--- src/rtl/arbitro_unidad_logica.sv ---
// ---------------------------------------------------------------------------
// arbitro_unidad_logica
//   Lets REQS requesters share one combinational unidad_logica. A round-robin
//   arbiter accepts one request at a time. The winner's operands and 3-bit
//   ALUControl code are registered into the unit. The registered result is
//   returned on a single valid/ready response channel, tagged with the ID of
//   the requester that owns it.
//
//   Ports
//     clk, rst      clock; asynchronous active-high reset
//     req_valid     per-requester request strobe
//     req_ready     one-hot (or zero) accept, combinational in IDLE
//     numero1_i     packed operand A, slice i belongs to requester i
//     numero2_i     packed operand B
//     control_i     packed 3-bit ALUControl codes
//     resp_valid    response channel valid
//     resp_ready    response channel ready
//     resp_id       requester that owns the response
//     resultado     registered logic-unit result
//     resp_err      unsupported control code (110/111); resultado is 0
//     busy          arbiter is not idle
//     op_count      accepted operations, saturating
//
// unidad_logica
//   Purely combinational N-bit logic unit.
//     000 AND   001 OR   010 XOR   011 NOR   100 NAND   101 XNOR
//     110/111 unsupported, output 0
// ---------------------------------------------------------------------------

module unidad_logica #(
    parameter int N = 8
) (
    input  logic [N-1:0] numero1,
    input  logic [N-1:0] numero2,
    input  logic [2:0]   alu_control,
    output logic [N-1:0] resultado
);
    always_comb begin
        resultado = '0;
        case (alu_control)
            3'b000:  resultado = numero1 & numero2;
            3'b001:  resultado = numero1 | numero2;
            3'b010:  resultado = numero1 ^ numero2;
            3'b011:  resultado = ~(numero1 | numero2);
            3'b100:  resultado = ~(numero1 & numero2);
            3'b101:  resultado = ~(numero1 ^ numero2);
            default: resultado = '0;
        endcase
    end
endmodule

module arbitro_unidad_logica #(
    parameter  int N    = 8,
    parameter  int REQS = 2,
    localparam int IDW  = (REQS > 1) ? $clog2(REQS) : 1
) (
    input  logic              clk,
    input  logic              rst,
    input  logic [REQS-1:0]   req_valid,
    output logic [REQS-1:0]   req_ready,
    input  logic [REQS*N-1:0] numero1_i,
    input  logic [REQS*N-1:0] numero2_i,
    input  logic [REQS*3-1:0] control_i,
    output logic              resp_valid,
    input  logic              resp_ready,
    output logic [IDW-1:0]    resp_id,
    output logic [N-1:0]      resultado,
    output logic              resp_err,
    output logic              busy,
    output logic [15:0]       op_count
);
    typedef enum logic [1:0] {IDLE, EXEC, RESP} state_t;

    state_t         state_reg, state_next;
    logic [IDW-1:0] ptr_reg;
    logic [IDW-1:0] id_reg;
    logic [N-1:0]   a_reg, b_reg;
    logic [2:0]     ctrl_reg;
    logic [N-1:0]   resultado_reg;
    logic [IDW-1:0] resp_id_reg;
    logic           resp_err_reg;
    logic [15:0]    op_count_reg;

    logic [IDW-1:0] grant;
    logic           grant_found;
    logic           accept;
    logic [N-1:0]   alu_out;
    logic [N-1:0]   a_sel, b_sel;
    logic [2:0]     ctrl_sel;

    // Round-robin search starting at ptr_reg, wrapping modulo REQS.
    always_comb begin
        int idx;
        grant       = '0;
        grant_found = 1'b0;
        idx         = 0;
        for (int k = 0; k < REQS; k++) begin
            idx = int'(ptr_reg) + k;
            if (idx >= REQS) idx = idx - REQS;
            if (!grant_found && req_valid[idx]) begin
                grant_found = 1'b1;
                grant       = IDW'(idx);
            end
        end
    end

    assign accept = (state_reg == IDLE) && grant_found;

    assign a_sel    = numero1_i[int'(grant)*N +: N];
    assign b_sel    = numero2_i[int'(grant)*N +: N];
    assign ctrl_sel = control_i[int'(grant)*3 +: 3];

    // The accept strobe is suppressed while reset is held so that every
    // output reads zero for the whole reset interval.
    generate
        for (genvar gi = 0; gi < REQS; gi++) begin : g_ready
            assign req_ready[gi] = accept && !rst && (grant == IDW'(gi));
        end
    endgenerate

    always_comb begin
        state_next = state_reg;
        case (state_reg)
            IDLE:    if (accept) state_next = EXEC;
            EXEC:    state_next = RESP;
            RESP:    if (resp_ready) state_next = IDLE;
            default: state_next = IDLE;
        endcase
    end

    unidad_logica #(.N(N)) u_logica (
        .numero1     (a_reg),
        .numero2     (b_reg),
        .alu_control (ctrl_reg),
        .resultado   (alu_out)
    );

    always_ff @(posedge clk or posedge rst) begin
        if (rst) begin
            state_reg     <= IDLE;
            ptr_reg       <= '0;
            id_reg        <= '0;
            a_reg         <= '0;
            b_reg         <= '0;
            ctrl_reg      <= '0;
            resultado_reg <= '0;
            resp_id_reg   <= '0;
            resp_err_reg  <= 1'b0;
            op_count_reg  <= '0;
        end else begin
            state_reg <= state_next;
            if (accept) begin
                a_reg    <= a_sel;
                b_reg    <= b_sel;
                ctrl_reg <= ctrl_sel;
                id_reg   <= grant;
                if (op_count_reg != 16'hFFFF) op_count_reg <= op_count_reg + 16'd1;
            end
            if (state_reg == EXEC) begin
                resp_err_reg  <= (ctrl_reg[2:1] == 2'b11);
                resultado_reg <= (ctrl_reg[2:1] == 2'b11) ? '0 : alu_out;
                resp_id_reg   <= id_reg;
            end
            // Next search starts just past the requester that was served.
            if (state_reg == RESP && resp_ready) begin
                ptr_reg <= (id_reg == IDW'(REQS - 1)) ? '0 : id_reg + IDW'(1);
            end
        end
    end

    assign resp_valid = (state_reg == RESP);
    assign busy       = (state_reg != IDLE);
    assign resultado  = resultado_reg;
    assign resp_id    = resp_id_reg;
    assign resp_err   = resp_err_reg;
    assign op_count   = op_count_reg;
endmodule

--- config.mk ---
export PLATFORM = ihp-sg13g2
export DESIGN_NAME = arbitro_unidad_logica
export DESIGN_NICKNAME = d
export VERILOG_FILES = /design/src/rtl/arbitro_unidad_logica.sv
export SDC_FILE = /design/constraint.sdc
export NUM_CORES = 1
export LEC_CHECK = 0
export BUFFER_PORTS_ARGS = -buffer_cell sg13g2_buf_4
export CORE_MARGIN = 20
export CORE_UTILIZATION = 30
export DETAILED_ROUTE_END_ITERATION = 10
export GPL_ROUTABILITY_DRIVEN = 1
export SYNTH_ARGS = -nofsm -noshare
export SYNTH_HDL_FRONTEND = slang
export SYNTH_SLANG_ARGS = --single-unit
export TNS_END_PERCENT = 10
--- constraint.sdc ---
create_clock -name clk -period 2.95 [get_ports clk]
set_input_delay 0.59 -clock clk [delete_from_list [all_inputs] [get_ports clk]]
set_output_delay 0.59 -clock clk [all_outputs]
set_load 0.03 [all_outputs]
==> results of run 1 <==
[synth_stat cells]
library cell / instances / share of area
xnor2_1: 3 / 0.0088
o21ai_1: 28 / 0.051
buf_4: 1 / 0.0029
nand3_1: 5 / 0.0092
xor2_1: 13 / 0.038
and2_1: 11 / 0.020
buf_1: 5 / 0.0073
nor4_2: 2 / 0.0088
a21o_1: 2 / 0.0051
inv_1: 12 / 0.013
buf_2: 8 / 0.015
nor4_1: 4 / 0.0088
mux2_1: 49 / 0.18
or2_1: 2 / 0.0037
nor2_2: 1 / 0.0022
a21oi_2: 1 / 0.0029
a221oi_1: 8 / 0.023
a22oi_1: 1 / 0.0022
nand2b_1: 5 / 0.0092
and3_1: 3 / 0.0077
nor2_1: 2 / 0.0029
nand2_1: 16 / 0.023
nor3_1: 4 / 0.0073
dfrbpq_1: 49 / 0.49
nor2b_1: 4 / 0.0073
and4_1: 10 / 0.029
a21oi_1: 8 / 0.015
nand3b_1: 1 / 0.0026
nand4_1: 3 / 0.0066
[final timing paths]
path / from / end / cells after the start
worst min-delay path: resp_err / resp_err / 2
min in group asynchronous: rst / op_count[0] / 2
max in group asynchronous: rst / op_count[11] / 5
worst max register to register: ptr_reg / b_reg[4] / 5
worst min register to register: resp_err / resp_err / 2
worst max-delay path: req_valid[0] / req_ready[0] / 6
[cell families after synthesis]
group | Yosys count | synth area share
buffers and inverters | 26 | 0.0382
AOI/OAI and AO/OA | 48 | 0.0998
muxes | 49 | 0.180
and+or+nand+nor | 73 | 0.149
DFF | 49 | 0.486
xor gates and xnor gates | 16 | 0.0470
[power breakdown]
part | switching, mW | internal [mW]
registers | 0.186 | 1.26
logic | 0.493 | 0.548
clock network | 0.151 | 0.120
[worst min-delay path, delay by kind of cell, from the launching register on]
| family | cells | cell delay, ns |
|---|---|---|
| buffers and inverters | 1 | 0.04 |
| flip-flops | 1 | 0.19 |
| AO/OA/AOI/OAI | 1 | 0.05 |
[cell type report]
type	count	share of cell area
Clock buffer	9	0.0212
Clock inverter	7	0.00617
Inverter	12	0.0106
Multi-Input combinational cell	186	0.381
Sequential cell	49	0.389
Timing Repair Buffer	91	0.192
[stage by stage]
stage               cell area (um^2)  hold slack (ns)  worst slack, ns
finish                          6170            0.310            0.892
global route                    6170            0.330            0.816
CTS                             6170            0.313            0.889
detailed placement              6000            0.298            0.889
global placement                6000            0.292            0.933
floorplan                       4940            0.264            0.683
[routing by layer]
metal | share of wire | wire [um]
Metal5 | 0 | 0
Metal4 | 0.0079 | 78
Metal3 | 0.40 | 3940
Metal2 | 0.59 | 5870
==> results.cfg, run 1 <==
[outcome]
status = complete, no violations

[layout]
layout_commonest_cell = buf_4
final_cell_mix = buf_4, mux2_1, dfrbpq_1
final_cells = 354
fin_util = 0.386
layout.nets = 392
syn_to_final_growth_pct = 24.9
fill_cells = 1020
drive_gt1_frac = 0.240
diodes = 0
multiInputGateArea_mm2 = 0.00235
seq_area_mm2 = 0.00240
largest_reg_flops = 16

[critical_path]
r2r_slack_ns = 1.56
worst-path-max-fanout = 6
worstPathArrival_ns = 1.47
path_delay_family = buffers and inverters
worst_path_largest_cell_delay_ns = 0.27
end_kind = primary output
cp_common_cell = buf_4
crit_chain = buf_4 -> inv_1 -> o21ai_1 -> buf_1 -> and3_1 -> buf_4
setup.worst_path.start_class = input pin
required_ns = 2.36
crit_type = in -> out
critPathSlowestCell = o21ai_1
crit_buf_inv = 4

[route]
firstDrtPassIters = 4
wl_per_cell_um = 28.0
vias_per_cell = 6.06
drtIter0Drc = 134
finalWirelength_um = 9900
ant_nets = 0
drc = 0
vias = 2145

[sta]
finalCriticalPeriod_ns = 2.06
tightest_slew_ns = 0.348
fmax_ghz = 0.486
rsz0062_at_grt = no
relSlewSlack = 0.861
drv_slew = 0
fin_worst_skew_ns = 0.00656
drv_fanout = 0
finalHoldViolations = 0
setup_viol = 0
min_period_over_period = 0.698
finalSetupTns_ns = 0

[placement]
gp_congestion = 0.515
dp_hpwl_um = 8130
io_buffers = 72
dp.cells = 338

[grt]
grt_pass1_wl_um = 15800
antenna_found_initial = 0
grtUsagemetal4 = 0
grt_use_total = 0.0498
overflow = 0
metal3_usage = 0.0722
grt_max_degree = 9
grt-busiest-layer = Metal2
grt_pass1_vias = 2280
grt_use_metal2 = 0.135

[floorplan]
boundaryPins = 73
row_count = 33
core_area_mm2 = 0.0160
dieArea_mm2 = 0.0283
start_util = 0.309
die_y_um = 168
num_tap_cells = 0
dieWidth_um = 168

[job]
max-cap-violations = 0

[clocking]
ctsHoldBuffers = 0
clk_pin_slew_worst_paths_ns = 0.05
cts.repair.resized = 0
ctsLongestPathBuffers = 2
cts_root_buffer = buf_4
clock_latency_ns = 0.24
cts_made_buffers = 9
cts_tree = done
htreeDepth = 3
cts_setup_buffers = 0
cts_sinks = 49

[power]
p_per_area_mw_per_mm2 = 448
p_leak_nw = 646
finalPower_mw = 2.76
peakVddDrop_v = 0.00379

[min_path]
worstHoldPathType = reg -> reg

[synth]
synth_warnings = 1
synth_cells = 261
synth_area_mm2 = 0.00494
ys_types = 29
syn_nets = 304
yosysSeqAreaShare = 0.486
synth.avg_cell_area_um2 = 18.9
ys_ff_latch = 49
No activity file was read; power rests on OpenSTA's default activity.
==> run 2, diff against run 1 <==
==> constraint.sdc (replaced) <==
create_clock -name clk -period 1.7 [get_ports clk]
set_input_delay 0.34 -clock clk [delete_from_list [all_inputs] [get_ports clk]]
set_output_delay 0.34 -clock clk [all_outputs]
set_load 0.03 [all_outputs]
==> results.cfg, run 2 (synthesis gave the netlist of run 1 again) <==
[clocking]
htreeDepth = 3
cts_made_buffers = 9
cts_tree = done
ctsHoldBuffers = 0
ctsLongestPathBuffers = 2
cts_root_buffer = buf_4
cts_sinks = 49
clock_latency_ns = 0.23
cts_setup_buffers = 0
clk_pin_slew_worst_paths_ns = 0.05
cts.repair.resized = 0

[grt]
overflow = 0
grt_max_degree = 9
antenna_found_initial = 0
grt_pass1_vias = 2205
grt_pass1_wl_um = 15100
grt_use_total = 0.0472

[power]
peakVddDrop_v = 0.00635
p_leak_nw = 651
p_per_area_mw_per_mm2 = 769
finalPower_mw = 4.79

[min_path]
worstHoldPathType = reg -> reg
hold_start = ptr_reg

[sta]
whs_ns = 0.296
fin_worst_skew_ns = 0.00408
relSlewSlack = 0.864
rsz0062_at_grt = no
tightest_slew_ns = 0.341
drv_slew = 0
finalCriticalPeriod_ns = 1.44
min_period_over_period = 0.846
fmax_ghz = 0.696
drv_fanout = 0
finalSetupTns_ns = 0
setup_viol = 0
finalHoldViolations = 0

[critical_path]
crit_chain = nor2_2 -> nand2_1 -> inv_1 -> and3_1 -> buf_4
r2r_cells = 4
r2r-end = op_count[11]
worst-path-max-fanout = 7
worstSetupEndpoint = req_ready[0]
critPathLaunch = state_reg[1]
path_depth = 5
end_kind = primary output
reg2reg_from = op_count[1]
worstPathArrival_ns = 1.10
worst_path_largest_cell_delay_ns = 0.21
crit_type = reg -> out
critPathSlowestCell = dfrbpq_1
path_delay_family = simple AND/OR/NAND/NOR gates
required_ns = 1.36
crit_buf_inv = 2
r2r_slack_ns = 0.40
setup.worst_path.start_class = flip-flop

[placement]
dp_hpwl_um = 8130
io_buffers = 72
gp_congestion = 0.533

[layout]
drive_gt1_frac = 0.249
largest_reg_flops = 16
fin_util = 0.389
layout.nets = 395
layout_commonest_cell = buf_4
syn_to_final_growth_pct = 25.8
fill_cells = 996
diodes = 0
final_cell_mix = buf_4, mux2_1, dfrbpq_1

[route]
dr_wl_metal4_um = 133
ant_nets = 0
drc = 0
firstDrtPassIters = 4
metal3_length_um = 4040
wl_metal2_um = 5550
vias = 2133
vias_per_cell = 5.97
drtIter0Drc = 112
wl_per_cell_um = 27.2
finalWirelength_um = 9730

[floorplan]
start_util = 0.309
row_count = 33
boundaryPins = 73
dieArea_mm2 = 0.0283
num_tap_cells = 0
core_area_mm2 = 0.0160
die_y_um = 168
dieWidth_um = 168

[outcome]
status = complete, no violations

[job]
max-cap-violations = 0
run 2: cell types whose count changed in the layout (fill, tap and decap cells not counted), sizes merged:
| cell | delta |
|---|---|
| buf | +3 |
run 2: how the worst min path moves through the flow:
stage / cells after the start / end
floorplan: 2 / ptr_reg
global placement: 2 / ptr_reg
detailed placement: 2 / ptr_reg
CTS: 3 / ptr_reg
global route: 3 / ptr_reg
finish: 2 / ptr_reg
run 2: stage by stage:
stage	instance area, um^2	setup slack [ns]	std cells
after floorplan	4940	0.350	261
after global placement	6050	0.280	341
after detailed placement	6050	0.222	341
after CTS	6220	0.236	357
after global routing	6220	0.128	357
final	6220	0.262	357
run 2: worst reg2reg max path, stage by stage, from the launching register on:
cell and delay [ns]:
dfrbpq_1 0.23, and4_1 0.21, nand3_1 0.31, nor4_1 0.27, xor2_1 0.15
run 2: routing by layer:
layer   GRT usage  part of all wire  up-vias
Metal5          0                 0        -
Metal4          0             0.014        0
Metal3     0.0688              0.42       27
Metal2      0.127              0.57      945
Metal1          -                 -     1161
run 2: layout make-up:
class	instances	area (um^2)	share of cell area
Multi-Input combinational cell	186	2350	0.378
Clock buffer	9	131	0.0210
Inverter	12	67.1	0.0108
Sequential cell	49	2400	0.386
Clock inverter	7	38.1	0.00613
Timing Repair Buffer	94	1230	0.198
run 2: power by group:
group	switching, mW	internal (mW)
sequential	0.302	2.19
clock	0.257	0.208
combinational	0.858	0.968
total	1.42	3.37
==> run 3, diff against run 2 <==
==> constraint.sdc (replaced) <==
create_clock -name clk -period 1.5 [get_ports clk]
set_input_delay 0.3 -clock clk [delete_from_list [all_inputs] [get_ports clk]]
set_output_delay 0.3 -clock clk [all_outputs]
set_load 0.03 [all_outputs]
==> results.cfg, run 3 (synthesis gave the netlist of run 1 again) <==
[outcome]
status = complete, no violations

[sta]
finalHoldViolations = 0
tightest_slew_ns = 0.296
finalCriticalPeriod_ns = 1.36
fin_worst_skew_ns = 0.00573
fmax_ghz = 0.735
drv_slew = 0
drv_fanout = 0
rsz0062_at_grt = no
min_period_over_period = 0.906
relSlewSlack = 0.882
finalSetupTns_ns = 0
setup_viol = 0

[route]
finalWirelength_um = 9680
wl_per_cell_um = 26.6
wl_metal2_um = 5610
ant_nets = 0
firstDrtPassIters = 4
metal3_length_um = 4010
vias = 2146
dr_wl_metal4_um = 55
vias_per_cell = 5.90
drc = 0
drtIter0Drc = 50
dr.max_layer_used = Metal4

[critical_path]
crit_chain = nor2_2 -> nand2_1 -> inv_1 -> and3_1 -> buf_4
worst-path-max-fanout = 7
end_kind = primary output
critPathSlowestCell = dfrbpq_1
setup.worst_path.start_class = flip-flop
crit_type = reg -> out
worst_path_largest_cell_delay_ns = 0.21
worstPathArrival_ns = 1.06
required_ns = 1.20

[floorplan]
core_area_mm2 = 0.0160
dieArea_mm2 = 0.0283
start_util = 0.309
die_y_um = 168
num_tap_cells = 0
row_count = 33
boundaryPins = 73
dieWidth_um = 168

[grt]
grt_pass1_vias = 2224
antenna_found_initial = 0
grt_max_degree = 9
grt_pass1_wl_um = 14900
overflow = 0
grt_use_total = 0.0469

[clocking]
cts.repair.resized = 0
cts_sinks = 49
cts_setup_buffers = 0
clock_latency_ns = 0.23
htreeDepth = 3
cts_root_buffer = buf_4
clk_pin_slew_worst_paths_ns = 0.05
cts_tree = done
ctsLongestPathBuffers = 2
ctsHoldBuffers = 0
cts_made_buffers = 9

[power]
peakVddDrop_v = 0.00452
p_per_area_mw_per_mm2 = 869
p_leak_nw = 644

[placement]
gp_congestion = 0.546
dp_hpwl_um = 8000
io_buffers = 72

[layout]
final_cell_mix = buf_4, mux2_1, dfrbpq_1
drive_gt1_frac = 0.242
layout.nets = 402
layout_commonest_cell = buf_4
fin_util = 0.392
syn_to_final_growth_pct = 26.7
fill_cells = 1008
largest_reg_flops = 16
diodes = 0

[min_path]
worstHoldPathType = in -> reg

[job]
max-cap-violations = 0
==> run 3: changes by cell type in the layout (fill, tap and decap cells not counted) <==
cell | previous run | this run
buf_1 | 19 | 27
buf_4 | 82 | 81
==> run 3: metal layers <==
layer	vias up	global-route usage
Metal5	-	0
Metal2	960	0.124
Metal3	10	0.0700
Metal1	1176	-
Metal4	0	0
==> run 3: area by class of cell <==
cell class,instances,area [um^2],share of cell area
sequential,49,2400,0.383
multi-input combinational,186,2350,0.376
timing repair buffer,101,1270,0.203
clock buffer,9,131,0.0209
inverter,12,67.1,0.0107
clock inverter,7,38.1,0.00608
==> run 3: worst max-delay path: cells and delay by family, from the launching register on <==
family,cells,cell delay [ns]
flops,1,0.21
buf+inv,2,0.23
simple gates,3,0.39
==> run 3: worst paths after layout <==
| path | from | depth (start not counted) | slack, ns | end |
|---|---|---|---|---|
| worst max-delay path | state_reg[1] | 5 | 0.14 | req_ready[0] |
| worst min-delay path | resp_ready | 3 | 0.28 | ptr_reg |
| worst max register to register | op_count[1] | 5 | 0.31 | op_count[14] |
| worst min register to register | resp_err | 2 | 0.30 | resp_err |
| max in group asynchronous | rst | 4 | 0.70 | resultado[7] |
| min in group asynchronous | rst | 2 | 0.30 | a_reg[1] |
==> run 3: power by group <==
group	internal, mW	switching [mW]
Combinational	1.11	0.966
Clock	0.235	0.296
Sequential	2.49	0.356
==> run 3: through the flow <==
| step | power [mW] | hold slack [ns] | setup WS, ns | instance area (um^2) | instances |
|---|---|---|---|---|---|
| 2_1_floorplan | 4.27 | 0.264 | 0.230 | 4940 | 261 |
| 3_3_place_gp | 4.92 | 0.284 | 0.235 | 6090 | 348 |
| 3_5_place_dp | 4.97 | 0.290 | 0.210 | 6090 | 348 |
| 4_1_cts | 5.50 | 0.263 | 0.119 | 6260 | 364 |
| 5_1_grt | 5.75 | 0.262 | 0.0393 | 6260 | 364 |
| 6_report | 5.44 | 0.275 | 0.140 | 6260 | 364 |
